**config.mk**
```make
export PLATFORM = asap7
export DESIGN_NAME = pe_sequencer
export DESIGN_NICKNAME = d
export VERILOG_FILES = /design/src/rtl/pe_sequencer_pkg.sv /design/src/rtl/pe_sequencer_phase_counter.sv /design/src/rtl/pe_sequencer.sv
export SDC_FILE = /design/constraint.sdc
export NUM_CORES = 1
export LEC_CHECK = 0
export ABC_AREA = 0
export BUFFER_PORTS_ARGS = -buffer_cell BUFx2_ASAP7_75t_R
export CORE_MARGIN = 1
export CORE_UTILIZATION = 50
export CORNER = BC
export CTS_CLUSTER_DIAMETER = 5
export CTS_CLUSTER_SIZE = 25
export DETAILED_ROUTE_END_ITERATION = 7
export GPL_ROUTABILITY_DRIVEN = 0
export GPL_TIMING_DRIVEN = 0
export PLACE_DENSITY_LB_ADDON = 0.08
export SLEW_MARGIN = 20
export SYNTH_ARGS = -nofsm -noshare
export SYNTH_HDL_FRONTEND = slang
export SYNTH_SLANG_ARGS = --single-unit
```
**constraint.sdc**
```tcl
# times in ps, capacitances in fF
create_clock -name clk -period 350 [get_ports clk]
set_input_delay 105 -clock clk [delete_from_list [all_inputs] [get_ports clk]]
set_output_delay 105 -clock clk [all_outputs]
set_load 2 [all_outputs]
```
**src/rtl/pe_sequencer_pkg.sv**
```systemverilog
// pe_sequencer_pkg: shared definitions for the PE-array phase sequencer and
// the column data mux it drives.
//   state_t   : sequencer phase encoding (IDLE, LOAD, SHIFT, WB, DONE)
//   sel_t     : 2-bit mux select code
//   SEL_*     : select codes; SEL_IDLE forces the mux output to zero
//   state_sel : phase -> select code decode, shared by sequencer and mux
package pe_sequencer_pkg;

  typedef enum logic [2:0] {
    ST_IDLE  = 3'd0,
    ST_LOAD  = 3'd1,
    ST_SHIFT = 3'd2,
    ST_WB    = 3'd3,
    ST_DONE  = 3'd4
  } state_t;

  typedef logic [1:0] sel_t;

  localparam sel_t SEL_LOAD  = 2'b00;
  localparam sel_t SEL_SHIFT = 2'b01;
  localparam sel_t SEL_WB    = 2'b10;
  localparam sel_t SEL_IDLE  = 2'b11;

  function automatic sel_t state_sel(input state_t s);
    sel_t r;
    case (s)
      ST_LOAD:  r = SEL_LOAD;
      ST_SHIFT: r = SEL_SHIFT;
      ST_WB:    r = SEL_WB;
      default:  r = SEL_IDLE;
    endcase
    return r;
  endfunction

endpackage

```
**src/rtl/pe_sequencer_phase_counter.sv**
```systemverilog
// phase_counter: per-phase beat/cycle counter with a terminal-count flag.
//   i_clk   : rising-edge clock
//   i_rst_n : synchronous active-low reset
//   i_clr   : synchronous clear (dominates i_en)
//   i_en    : increment enable
//   i_len   : runtime phase length (1..2**CNT_W-1)
//   o_count : beats completed in the current phase
//   o_last  : o_count == i_len-1, i.e. the current beat completes the phase
module phase_counter #(
  parameter int unsigned CNT_W = 8
) (
  input  logic             i_clk,
  input  logic             i_rst_n,
  input  logic             i_clr,
  input  logic             i_en,
  input  logic [CNT_W-1:0] i_len,
  output logic [CNT_W-1:0] o_count,
  output logic             o_last
);

  logic [CNT_W-1:0] r_count;

  always_ff @(posedge i_clk) begin
    if (!i_rst_n || i_clr) begin
      r_count <= '0;
    end else if (i_en) begin
      r_count <= r_count + 1'b1;
    end
  end

  // Comparing against len-1 lets the phase end on the final beat without
  // the counter ever reaching len, so it cannot wrap.
  assign o_last  = (r_count == i_len - 1'b1);
  assign o_count = r_count;

endmodule

```
**src/rtl/pe_sequencer.sv**
```systemverilog
// pe_sequencer: Moore phase sequencer owning the PE-array mux select.
// A job accepts LOAD_LEN loader beats, runs SHIFT_LEN shift cycles, presents
// WB_LEN write-back beats, then pulses done for one cycle.
//   clk, rst_n : clock, synchronous active-low reset
//   start      : job request, honoured only in IDLE
//   abort      : return to IDLE from any active phase, no done pulse
//   ld_valid   : loader word available      / ld_ready : accepted in LOAD
//   pe_en      : PE shift enable (SHIFT)
//   wb_valid   : write-back word presented (WB) / wb_ready : consumer takes it
//   sel        : mux select (00 load, 01 shift, 10 wb, 11 idle)
//   busy       : not IDLE;  done : completion pulse
//   beat_cnt   : beats/cycles completed in the current phase
module pe_sequencer
  import pe_sequencer_pkg::*;
#(
  parameter int unsigned LOAD_LEN  = 8,
  parameter int unsigned SHIFT_LEN = 16,
  parameter int unsigned WB_LEN    = 4,
  parameter int unsigned CNT_W     = 8
) (
  input  logic             clk,
  input  logic             rst_n,
  input  logic             start,
  input  logic             abort,
  input  logic             ld_valid,
  output logic             ld_ready,
  output logic             pe_en,
  output logic             wb_valid,
  input  logic             wb_ready,
  output logic [1:0]       sel,
  output logic             busy,
  output logic             done,
  output logic [CNT_W-1:0] beat_cnt
);

  localparam logic [CNT_W-1:0] LOAD_LEN_C  = CNT_W'(LOAD_LEN);
  localparam logic [CNT_W-1:0] SHIFT_LEN_C = CNT_W'(SHIFT_LEN);
  localparam logic [CNT_W-1:0] WB_LEN_C    = CNT_W'(WB_LEN);

  state_t           r_state;
  state_t           w_next;
  logic             w_clr;
  logic             w_en;
  logic             w_last;
  logic [CNT_W-1:0] w_len;
  logic [CNT_W-1:0] w_count;

  phase_counter #(
    .CNT_W (CNT_W)
  ) u_phase_counter (
    .i_clk   (clk),
    .i_rst_n (rst_n),
    .i_clr   (w_clr),
    .i_en    (w_en),
    .i_len   (w_len),
    .o_count (w_count),
    .o_last  (w_last)
  );

  // State register
  always_ff @(posedge clk) begin
    if (!rst_n) begin
      r_state <= ST_IDLE;
    end else begin
      r_state <= w_next;
    end
  end

  // Next state and counter control. The counter is cleared on every phase
  // exit so it reads 0 on entry to the next phase and throughout IDLE/DONE.
  always_comb begin
    w_next = r_state;
    w_clr  = 1'b0;
    w_en   = 1'b0;
    w_len  = LOAD_LEN_C;
    case (r_state)
      ST_IDLE: begin
        w_clr = 1'b1;
        if (start) begin
          w_next = ST_LOAD;
        end
      end
      ST_LOAD: begin
        w_len = LOAD_LEN_C;
        if (ld_valid && ld_ready) begin
          if (w_last) begin
            w_next = ST_SHIFT;
            w_clr  = 1'b1;
          end else begin
            w_en = 1'b1;
          end
        end
      end
      ST_SHIFT: begin
        w_len = SHIFT_LEN_C;
        if (w_last) begin
          w_next = ST_WB;
          w_clr  = 1'b1;
        end else begin
          w_en = 1'b1;
        end
      end
      ST_WB: begin
        w_len = WB_LEN_C;
        if (wb_valid && wb_ready) begin
          if (w_last) begin
            w_next = ST_DONE;
            w_clr  = 1'b1;
          end else begin
            w_en = 1'b1;
          end
        end
      end
      ST_DONE: begin
        w_clr  = 1'b1;
        w_next = ST_IDLE;
      end
      default: begin
        w_clr  = 1'b1;
        w_next = ST_IDLE;
      end
    endcase
    // Abort overrides whatever phase transition was computed above.
    if (abort && (r_state != ST_IDLE)) begin
      w_next = ST_IDLE;
      w_clr  = 1'b1;
      w_en   = 1'b0;
    end
  end

  // Output decode from registered state and counter only
  always_comb begin
    sel      = state_sel(r_state);
    ld_ready = (r_state == ST_LOAD);
    pe_en    = (r_state == ST_SHIFT);
    wb_valid = (r_state == ST_WB);
    busy     = (r_state != ST_IDLE);
    done     = (r_state == ST_DONE);
    beat_cnt = w_count;
  end

endmodule

```
**asap7_excerpts/config.mk**
```make
# Some lines of asap7/config.mk
# The design's config.mk overrides what is set with ?=.
export DONT_USE_CELLS          = *x1p*_ASAP7* *xp*_ASAP7*
export DONT_USE_CELLS          += SDF* ICG*
export IO_PLACER_H             ?= M4
export IO_PLACER_V             ?= M5
export PLACE_DENSITY ?= 0.60
export MIN_ROUTING_LAYER       ?= M2
export MIN_CLK_ROUTING_LAYER   ?= M4
export MAX_ROUTING_LAYER       ?= M7
```
**asap7_excerpts/tech.lef**
```lef
# Some lines of asap7/lef/asap7_tech_1x_201209.lef
LAYER M1
  TYPE ROUTING ;
  DIRECTION VERTICAL ;
  PITCH 0.036 ;
  WIDTH 0.018 ;
END M1
LAYER M2
  TYPE ROUTING ;
  DIRECTION HORIZONTAL ;
  WIDTH 0.018 ;
  PITCH 0.045 0.036 ;
END M2
LAYER M3
  TYPE ROUTING ;
  DIRECTION VERTICAL ;
  PITCH 0.036 ;
  WIDTH 0.018 ;
END M3
LAYER M4
  TYPE ROUTING ;
  DIRECTION HORIZONTAL ;
  PITCH 0.048 ;
  WIDTH 0.024 ;
END M4
LAYER M5
  TYPE ROUTING ;
  DIRECTION VERTICAL ;
  PITCH 0.048 ;
  WIDTH 0.024 ;
END M5
LAYER M6
  TYPE ROUTING ;
  DIRECTION HORIZONTAL ;
  PITCH 0.064 ;
  WIDTH 0.032 ;
END M6
LAYER M7
  TYPE ROUTING ;
  DIRECTION VERTICAL ;
  PITCH 0.064 ;
  WIDTH 0.032 ;
  TYPE ROUTING ;
  DIRECTION VERTICAL ;
END M7
# Some lines of asap7/lef/asap7sc7p5t_28_R_1x_220121a.lef
SITE asap7sc7p5t
  CLASS CORE ;
  SIZE 0.054 BY 0.270 ;
END asap7sc7p5t
```
**asap7_excerpts/setRC.tcl**
```tcl
# Some lines of asap7/setRC.tcl
# Resistance in kohm and capacitance in fF, per um of wire. Final timing uses extracted values instead.
set_layer_rc -layer M2 -resistance 4.62311E-02 -capacitance 1.84542E-01
set_layer_rc -layer M3 -resistance 3.63251E-02 -capacitance 1.53955E-01
set_layer_rc -layer M4 -resistance 2.03083E-02 -capacitance 1.89434E-01
set_layer_rc -layer M5 -resistance 1.93005E-02 -capacitance 1.71593E-01
set_layer_rc -layer M6 -resistance 1.18619E-02 -capacitance 1.76146E-01
set_layer_rc -layer M7 -resistance 1.25311E-02 -capacitance 1.47030E-01
set_wire_rc -signal -resistance 3.23151E-02 -capacitance 1.73323E-01
set_wire_rc -clock -resistance 5.13971E-02 -capacitance 1.44549E-01
```
**asap7_excerpts/cells.lib**
```liberty
/* An excerpt, not the whole library; the values are those that the flow read. It holds, for a
   selection of cell families, the type with the most total area after synthesis. Some cells of the
   worst setup path after synthesis are included. Some of that path's arcs have their delay table,
   with only the index points near the path's slews and loads. Where several tables fit an arc's
   edges, the slowest sets its delay; tables that set no delay on this path are left out. Units and
   nominal conditions, the same in each file, are given once. Other cells, attributes and tables are
   omitted. */
/* asap7/lib/NLDM/asap7sc7p5t_AO_RVT_FF_nldm_211120.lib.gz */
library (asap7sc7p5t_AO_RVT_FF_nldm_211120) {
  delay_model : table_lookup;
  capacitive_load_unit (1,ff);
  leakage_power_unit : "1pW";
  time_unit : "1ps";
  voltage_unit : "1V";
  input_threshold_pct_fall : 50;
  input_threshold_pct_rise : 50;
  nom_temperature : 0;
  nom_voltage : 0.77;
  output_threshold_pct_fall : 50;
  output_threshold_pct_rise : 50;
  slew_lower_threshold_pct_fall : 10;
  slew_lower_threshold_pct_rise : 10;
  slew_upper_threshold_pct_fall : 90;
  slew_upper_threshold_pct_rise : 90;
  operating_conditions (PVT_0P77V_0C) {
    process : 1;
    temperature : 0;
    voltage : 0.77;
  }
  lu_table_template (delay_template_7x7_x1) {
    variable_1 : input_net_transition;
    variable_2 : total_output_net_capacitance;
  }
  cell (AO31x2_ASAP7_75t_R) {
    area : 0.23328;
    pin (Y) {
      direction : output;
      function : "(A1 * A2 * A3) + (B)";
      max_capacitance : 92.16;
      timing () {
        related_pin : "A3";
        timing_sense : positive_unate;
        timing_type : combinational;
        cell_fall (delay_template_7x7_x1) {
          index_1 ("5, 10");
          index_2 ("1.44, 2.88");
          values ( \
            "14.9524, 17.1917", \
            "16.173, 18.4038" \
          );
        }
      }
    }
    pin (A1) {
      direction : input;
      capacitance : 1.23661;
    }
    pin (A2) {
      direction : input;
      capacitance : 1.15767;
    }
    pin (A3) {
      direction : input;
      capacitance : 1.1476;
    }
    pin (B) {
      direction : input;
      capacitance : 0.995971;
    }
  }
}
/* asap7/lib/NLDM/asap7sc7p5t_INVBUF_RVT_FF_nldm_220122.lib.gz */
library (asap7sc7p5t_INVBUF_RVT_FF_nldm_211120) {
  lu_table_template (delay_template_7x7_x1) {
    variable_1 : input_net_transition;
    variable_2 : total_output_net_capacitance;
  }
  cell (BUFx6f_ASAP7_75t_R) {
    area : 0.1458;
    pin (Y) {
      direction : output;
      function : "A";
      max_capacitance : 184.32;
      timing () {
        related_pin : "A";
        timing_sense : positive_unate;
        timing_type : combinational;
        cell_fall (delay_template_7x7_x1) {
          index_1 ("10, 20");
          index_2 ("2.88, 5.76");
          values ( \
            "13.3651, 14.9841", \
            "16.4406, 18.0847" \
          );
        }
      }
    }
    pin (A) {
      direction : input;
      capacitance : 1.33316;
    }
  }
  cell (INVx1_ASAP7_75t_R) {
    area : 0.04374;
    leakage_power () {
      value : 32.6162;
    }
    pin (Y) {
      direction : output;
      function : "!A";
      max_capacitance : 46.08;
    }
    pin (A) {
      direction : input;
      capacitance : 0.683716;
    }
  }
}
/* asap7/lib/NLDM/asap7sc7p5t_OA_RVT_FF_nldm_211120.lib.gz */
library (asap7sc7p5t_OA_RVT_FF_nldm_211120) {
  lu_table_template (delay_template_7x7_x1) {
    variable_1 : input_net_transition;
    variable_2 : total_output_net_capacitance;
  }
  cell (OA211x2_ASAP7_75t_R) {
    area : 0.11664;
    pin (Y) {
      direction : output;
      function : "(A1 * B * C) + (A2 * B * C)";
      max_capacitance : 92.16;
      timing () {
        related_pin : "B";
        timing_sense : positive_unate;
        timing_type : combinational;
        when : "(A1 * A2 * C)";
        cell_fall (delay_template_7x7_x1) {
          index_1 ("5, 10, 20");
          index_2 ("1.44, 2.88, 5.76");
          values ( \
            "25.5709, 28.4498, 33.0229", \
            "27.1545, 30.0301, 34.6137", \
            "30.2822, 33.1619, 37.7473" \
          );
        }
      }
    }
    pin (A1) {
      direction : input;
      capacitance : 0.541166;
    }
    pin (A2) {
      direction : input;
      capacitance : 0.570419;
    }
    pin (B) {
      direction : input;
      capacitance : 0.437017;
    }
    pin (C) {
      direction : input;
      capacitance : 0.447261;
    }
  }
}
/* asap7/lib/NLDM/asap7sc7p5t_SIMPLE_RVT_FF_nldm_211120.lib.gz */
library (asap7sc7p5t_SIMPLE_RVT_FF_nldm_250407) {
  lu_table_template (delay_template_7x7) {
    variable_1 : input_net_transition;
    variable_2 : total_output_net_capacitance;
  }
  cell (AND3x1_ASAP7_75t_R) {
    area : 0.08748;
    cell_leakage_power : 64.4823;
    leakage_power () {
      value : 64.4823;
    }
    pin (Y) {
      direction : output;
      function : "(A * B * C)";
      max_capacitance : 46.08;
    }
    pin (A) {
      direction : input;
      capacitance : 0.653322;
    }
    pin (B) {
      direction : input;
      capacitance : 0.612447;
    }
    pin (C) {
      direction : input;
      capacitance : 0.645417;
    }
  }
  cell (AND3x2_ASAP7_75t_R) {
    area : 0.10206;
    pin (Y) {
      direction : output;
      function : "(A * B * C)";
      max_capacitance : 92.16;
      timing () {
        related_pin : "C";
        timing_sense : positive_unate;
        timing_type : combinational;
        cell_fall (delay_template_7x7) {
          index_1 ("5, 10");
          index_2 ("2.88, 5.76");
          values ( \
            "15.2737, 18.9831", \
            "16.9892, 20.7051" \
          );
        }
      }
    }
    pin (A) {
      direction : input;
      capacitance : 0.654126;
    }
    pin (B) {
      direction : input;
      capacitance : 0.612335;
    }
    pin (C) {
      direction : input;
      capacitance : 0.645518;
    }
  }
  cell (OR2x2_ASAP7_75t_R) {
    area : 0.08748;
    pin (Y) {
      direction : output;
      function : "(A) + (B)";
      max_capacitance : 92.16;
      timing () {
        related_pin : "B";
        timing_sense : positive_unate;
        timing_type : combinational;
        cell_fall (delay_template_7x7) {
          index_1 ("5, 10");
          index_2 ("1.44, 2.88");
          values ( \
            "16.225, 18.6723", \
            "17.7157, 20.1673" \
          );
        }
      }
    }
    pin (A) {
      direction : input;
      capacitance : 0.574119;
    }
    pin (B) {
      direction : input;
      capacitance : 0.572042;
    }
  }
}
/* asap7/lib/NLDM/asap7sc7p5t_SEQ_RVT_FF_nldm_220123.lib */
library (asap7sc7p5t_SEQ_RVT_FF_nldm_220123) {
  cell (DFFHQNx1_ASAP7_75t_R) {
    area : 0.2916;
    leakage_power () {
      value : 150.698;
    }
    pin (QN) {
      direction : output;
      function : "IQN";
      max_capacitance : 46.08;
    }
    pin (CLK) {
      direction : input;
      capacitance : 0.52201;
    }
    pin (D) {
      direction : input;
      capacitance : 0.62135;
    }
    ff (IQN,IQNN) {
      clocked_on : "CLK";
      next_state : "!D";
    }
  }
}
```
After elaboration in Yosys (flattened, before gate mapping)

Cells that the tools add are included.

Bits in writable memories: 0
Flip-flop bits (word level): 11
Output and inout bits: 15
Bits in latches: 0
ROM bits: 0
Word-level logic and storage cells: 44
Input port bits: 6
Memories kept: 0

Shift operators: 0
Multiplexer cells: 19
Div/mod/pow operators: 0
Add/subtract/negate cells: 2
Equal/unequal tests: 11
Reduce and logical (&&, ||, !) cells: 9
Multiply operators: 0
$lt $le $gt $ge: 0
Bitwise gates (word level): 1

Operator list:

| cell                | count |
|---|---|
| $mux 3              | 6 |
| $pmux 3 s4          | 1 |
| $ne 2x1->1 const B  | 5 |
| $pmux 5 s2          | 1 |
| $add 8x1->8 const B | 1 |
| $eq 8x8->1          | 1 |
| $mux 1              | 8 |
| $eq 3x2->1 const B  | 2 |
| $pmux 1 s3          | 2 |
| $pmux 2 s3          | 1 |
| $reduce_and 6->1    | 1 |
| $sub 5x1->6 const B | 1 |
| $eq 3x1->1 const B  | 1 |
| $eq 3x3->1 const B  | 1 |
| $logic_and 1x1->1   | 3 |
| $logic_not 3->1     | 1 |
| $reduce_bool 3->1   | 1 |
| $ne 2x2->1 const B  | 1 |
| $reduce_or 2->1     | 1 |
| $logic_not 1->1     | 1 |
| $logic_or 1x1->1    | 1 |
| $not 1->1           | 1 |

Logic depth before layout (Yosys ltp)

Depth after elaboration: 9
Depth in mapped cells: 8
Depth with buffers taken out: 6

By module

From an unflattened synthesis, not the netlist that was laid out.

Cells, all modules: 114
Area, all modules: 13.778 um^2

Modules (own cells, without submodules):

| module        | cells each | area each (um^2) | times used |
|---|---|---|---|
| phase_counter | 69         | 8.792            | 1 |
| pe_sequencer  | 45         | 4.986            | 1 |

Worst setup path before layout

Ideal clock, no wire load.

Path type: in2reg
Start point: input wb_ready
End point: register u_phase_counter.r_count[5], in the netlist u_phase_counter.o_count[5]
Arrival: 236.1 ps
Path buffers: 1
Cell stages on the path: 7
Path slack: 103.8 ps
Library setup time: 10.1 ps
Cells stage by stage: OR2x2 > AO22x2 > AND3x2 > OA211x2 > BUFx6f > AO31x2 > OA211x2

Word-level cells in the longest chain between the ends: 5
Elaborated cells on any way between the ends: 8
Classes of those cells: mux: 6; reduce/logical: 2

Ends and longest elaborated chain:

| item                   | RTL line                         | source |
|---|---|---|
| start: declaration     | pe_sequencer.sv:29               | `input logic wb_ready,` |
| $logic_and 1x1->1 (*)  | pe_sequencer.sv:105              | `if (wb_valid && wb_ready) begin` |
| $mux 1                 | pe_sequencer.sv:105              |  |
| $pmux 1 s3             | pe_sequencer.sv:76               | `case (r_state)` |
| $mux 1                 | pe_sequencer.sv:124              | `if (abort && (r_state != ST_IDLE)) begin` |
| $logic_or 1x1->1       | pe_sequencer_phase_counter.sv:24 | `if (!i_rst_n \|\| i_clr) begin` |
| end signal: assignment | pe_sequencer_phase_counter.sv:27 | `r_count <= r_count + 1'b1;` |
| end: declaration       | pe_sequencer_phase_counter.sv:21 | `logic [CNT_W-1:0] r_count;` |

Every way passes the cells marked *; elsewhere a longest branch is shown, timed or not.
A chain may end at the register's enable or synchronous reset.

Worst setup path after layout

Start point: register r_state[2]
End point: output sel[1]

Word-level cells in the longest chain between the ends: 2
Elaborated cells on any way between the ends: 4
Classes of those cells: eq/ne: 3; mux: 1

Ends and longest elaborated chain:

| item                                     | RTL line               | source |
|---|---|---|
| start: declaration                       | pe_sequencer.sv:40     | `state_t r_state;` |
| start signal: assignment                 | pe_sequencer.sv:65     | `r_state <= w_next;` |
| $eq 3x2->1 or $eq 3x1->1 (tied branches) | pe_sequencer_pkg.sv:26 | `case (s)` |
| $pmux 2 s3 (*)                           | pe_sequencer_pkg.sv:26 |  |
| end: declaration                         | pe_sequencer.sv:30     | `output logic [1:0] sel,` |

Marks and branches as above.

Use of the excerpt's cells after synthesis

Instances and area:

| library cell     | count | total area (um^2) |
|---|---|---|
| DFFHQNx1         | 11    | 3.208 |
| AND3x1           | 10    | 0.875 |
| INVx1            | 16    | 0.700 |
| OA211x2          | 5     | 0.583 |
| AO31x2           | 2     | 0.467 |
| OR2x2            | 4     | 0.350 |
| BUFx6f           | 2     | 0.292 |
| AND3x2           | 1     | 0.102 |
| other types (20) | 41    | 4.155 |
| total            | 92    | 10.731 |

Cell delays on the worst setup path before layout

Ideal clock, no wire load.

Path type: in2reg
Arrival at the input port: 105.0 ps

Arc by arc:

| library cell | arc     | edge in and out | input transition (ps) | fanout | load capacitance (fF) | arc delay (ps) |
|---|---|---|---|---|---|---|
| OR2x2        | B -> Y  | fall -> fall    | 0.0                   | 1      | 0.62                  | 13.3 |
| AO22x2       | A2 -> Y | fall -> fall    | 6.0                   | 2      | 1.71                  | 19.3 |
| AND3x2       | C -> Y  | fall -> fall    | 9.2                   | 6      | 3.52                  | 17.5 |
| OA211x2      | B -> Y  | fall -> fall    | 11.9                  | 1      | 1.33                  | 27.5 |
| BUFx6f       | A -> Y  | fall -> fall    | 11.0                  | 6      | 5.68                  | 15.2 |
| AO31x2       | A3 -> Y | fall -> fall    | 8.3                   | 1      | 0.43                  | 14.2 |
| OA211x2      | B -> Y  | fall -> fall    | 5.0                   | 1      | 0.62                  | 23.9 |

Arrival: 236.1 ps
Required time: 339.9 ps
Path slack: 103.8 ps

==> results.md <==
* WHS at 56.4 ps
* Worst-Skew Late Latency at 30 ps
* RSZ-0062 raised after global routing: false
* Die Wd at 6.63 um
* Max Fclk at 3.71 GHz
* Slew Limit Fails at 0
* Via/cell ratio at 6.22
* CTS tree: built
* Antenna cells at 0
* 1st-iter DRT viols at 10
* Crit path max fanout at 10
* # rows at 16
* Vias in the first global route at 861
* Worst path cell trace: BUFx2 > AND3x1 > NOR2x1 > BUFx2
* Synth async-reset ratio at 0%
* Final period utilization at 77.1%
* Worst Path Arrival at 165 ps
* DP Wirelength at 155 um
* Mapped Nets at 98
* Synth-to-Final Area Change at 25.0%
* Drt total wl at 204 um
* Largest net degree at the start of global routing at 11
* Dominant cell type by area after synthesis: DFFHQNx1
* DR WL M3 at 98 um
* Total grt overflow at 0
* Pre-antenna DRT Iters at 2
* Final setup margin at 80.1 ps
* Full die area at 44.0 um^2
* # setup viols final at 0
* Final instance area at 13.4 um^2
* Cell family with most CP delay: flip-flops
* Post-CTS Setup Inserts at 0
* Post-CTS sizing at 0
* Setup Slack @ Placement at 87.5 ps
* # IOs at 21
* Mapped Area at 10.7 um^2
* Worst-path clk slew at 17 ps
* Final ANT Viol Nets at 0
* Least-Margin Pin Slew at 52.6 ps
* Class of the worst hold path: reg2reg
* Final Hold Vio Count at 0
* Worst Skew at 1.62 ps
* Ys flop type: DFFHQNx1
* CTS H-tree lvls at 1
* Residual DRC at 0
* MaxCap Viol Count at 0
* Port Buffers at 20
* Post-route setup TNS at 0 ps
* Post-synth top cells: INVx1, DFFHQNx1, AND3x1, NAND2x1
* Per-cell routed wire length at 1.38 um
* Critical path buffers and inverters at 2
* Status: finished clean
* First-pass GRT wire length at 340 um
* Most common cell in the netlist: INVx1
* Pwr/cell area at 12400 nW/um^2
* Share of cells above drive strength 1 at 46.6%
* DR WL M4 at 21 um
* Min Tclk post-route at 270 ps
* Rel. slew slack at 83.6%
* Seq/Total Area, Yosys at 29.9%
* GRT Overall Usage at 6.01%
* Starting density of the core at 54.1%
* Synth Warn # at 1
* Req. time, crit path at 245 ps
* Root Driver: BUFx2
* Crit-path slowest cell: DFFHQNx1
* Synth area leaders: DFFHQNx1, AND3x1, INVx1, OA211x2, NAND2x1
* Mapped Avg Cell Area at 0.117 um^2
* CTS Sinks at 11
* Hold Buf Count CTS at 0
* Placed Instance Area at 13.1 um^2
* Cells after synthesis at 92
* Most frequent CP cell: BUFx2
* Chip height at 6.63 um
* CTS buffer count at 3
* Max Root-Sink Buffers at 2
* Total power at 166 uW
* P_leak at 0.00889 uW
* #FFs+latches synth at 11
* Max incr delay on CP at 49 ps
* Worst Setup End Kind: output pin
* Vias at 921
* NumNets Final at 123
* Crit Path Category: reg2out
* Core region area at 19.8 um^2
* Synth top area share at 29.9%
* VDD IR max at 4000 uV
* Unique cell type count in the Yosys netlist at 28
* M2 Wirelength at 79 um
* Worst setup SP type: register
==> kinds of logic (layout without fill, tap and decap cells) <==
logic type	Yosys count	in the layout	synth area share (%)
buffers and inverters	21	45	11.3
xor gates and xnor gates	2	2	2.99
AOI/OAI and AO/OA	19	19	21.6
DFF	11	11	29.9
and+or+nand+nor	39	39	34.2
==> routing by layer <==
| layer | vias to the layer above | share of wire (%) | track usage, % |
|---|---|---|---|
| M5 | 0 | 2.5 | 1.81 |
| M3 | 63 | 48 | 11.5 |
| M7 | - | 0 | 0 |
| M4 | 15 | 10 | 2.35 |
| M6 | 0 | 0 | 0 |
| M1 | 360 | - | - |
| M2 | 483 | 39 | 13.8 |
==> worst min-delay path: cells and delay by family (launching register included) <==
kind | cells | cell delay (ps)
flip-flops | 1 | 38
buffers and inverters | 1 | 12
AND/OR/NAND/NOR | 2 | 19
==> power breakdown <==
part | internal, uW | leakage, uW | switching (uW)
clock | 15.2 | 0.000174 | 17.3
sequential | 53.0 | 0.00181 | 3.58
combinational | 35.9 | 0.00690 | 40.9
total | 104 | 0.00889 | 61.7
==> state kept, by name (all words and copies together) (netlist names) <==
| name | flops |
|---|---|
| r_state | 3 |
| u_phase_counter.o_count | 8 |
==> final timing paths <==
path / start / to / cells past startpoint / slack (ps)
setup / recovery: r_state[2] / sel[1] / 4 / 80
hold reg to reg: u_phase_counter.o_count[7] / u_phase_counter.o_count[7] / 3 / 56
hold / removal: u_phase_counter.o_count[7] / u_phase_counter.o_count[7] / 3 / 56
setup reg to reg: r_state[1] / u_phase_counter.o_count[5] / 6 / 134
==> stage by stage <==
stage | std cells | util (%)
finish | 148 | 67.6
global route | 148 | 67.6
CTS | 148 | 67.6
detailed placement | 144 | 66.2
global placement | 144 | 66.2
floorplan | 92 | -
==> area by class of cell <==
type,count,area (um^2)
buffer,3,0.365
inverter,18,0.846
tap,32,0.933
sequential,11,3.21
timing repair buffer,20,1.46
multi-input combinational,60,6.31
clock buffer,4,0.292
fill,123,6.42
==> cells in the final DEF, fill, tap and decap left out, types with 2 or more instances in the layout <==
cell type   n
AND2x2      3
NOR2x1      5
XNOR2x2     2
OA21x2      5
OR2x2       4
BUFx6f      2
AND3x1     10
INVx1      16
AND4x1      2
AOI21x1     2
BUFx2      25
AND5x1      2
AO31x2      2
OA211x2     5
NAND2x1     6
DFFHQNx1   11
AO21x1      3
Note: power is estimated with default switching activity, not from simulation.
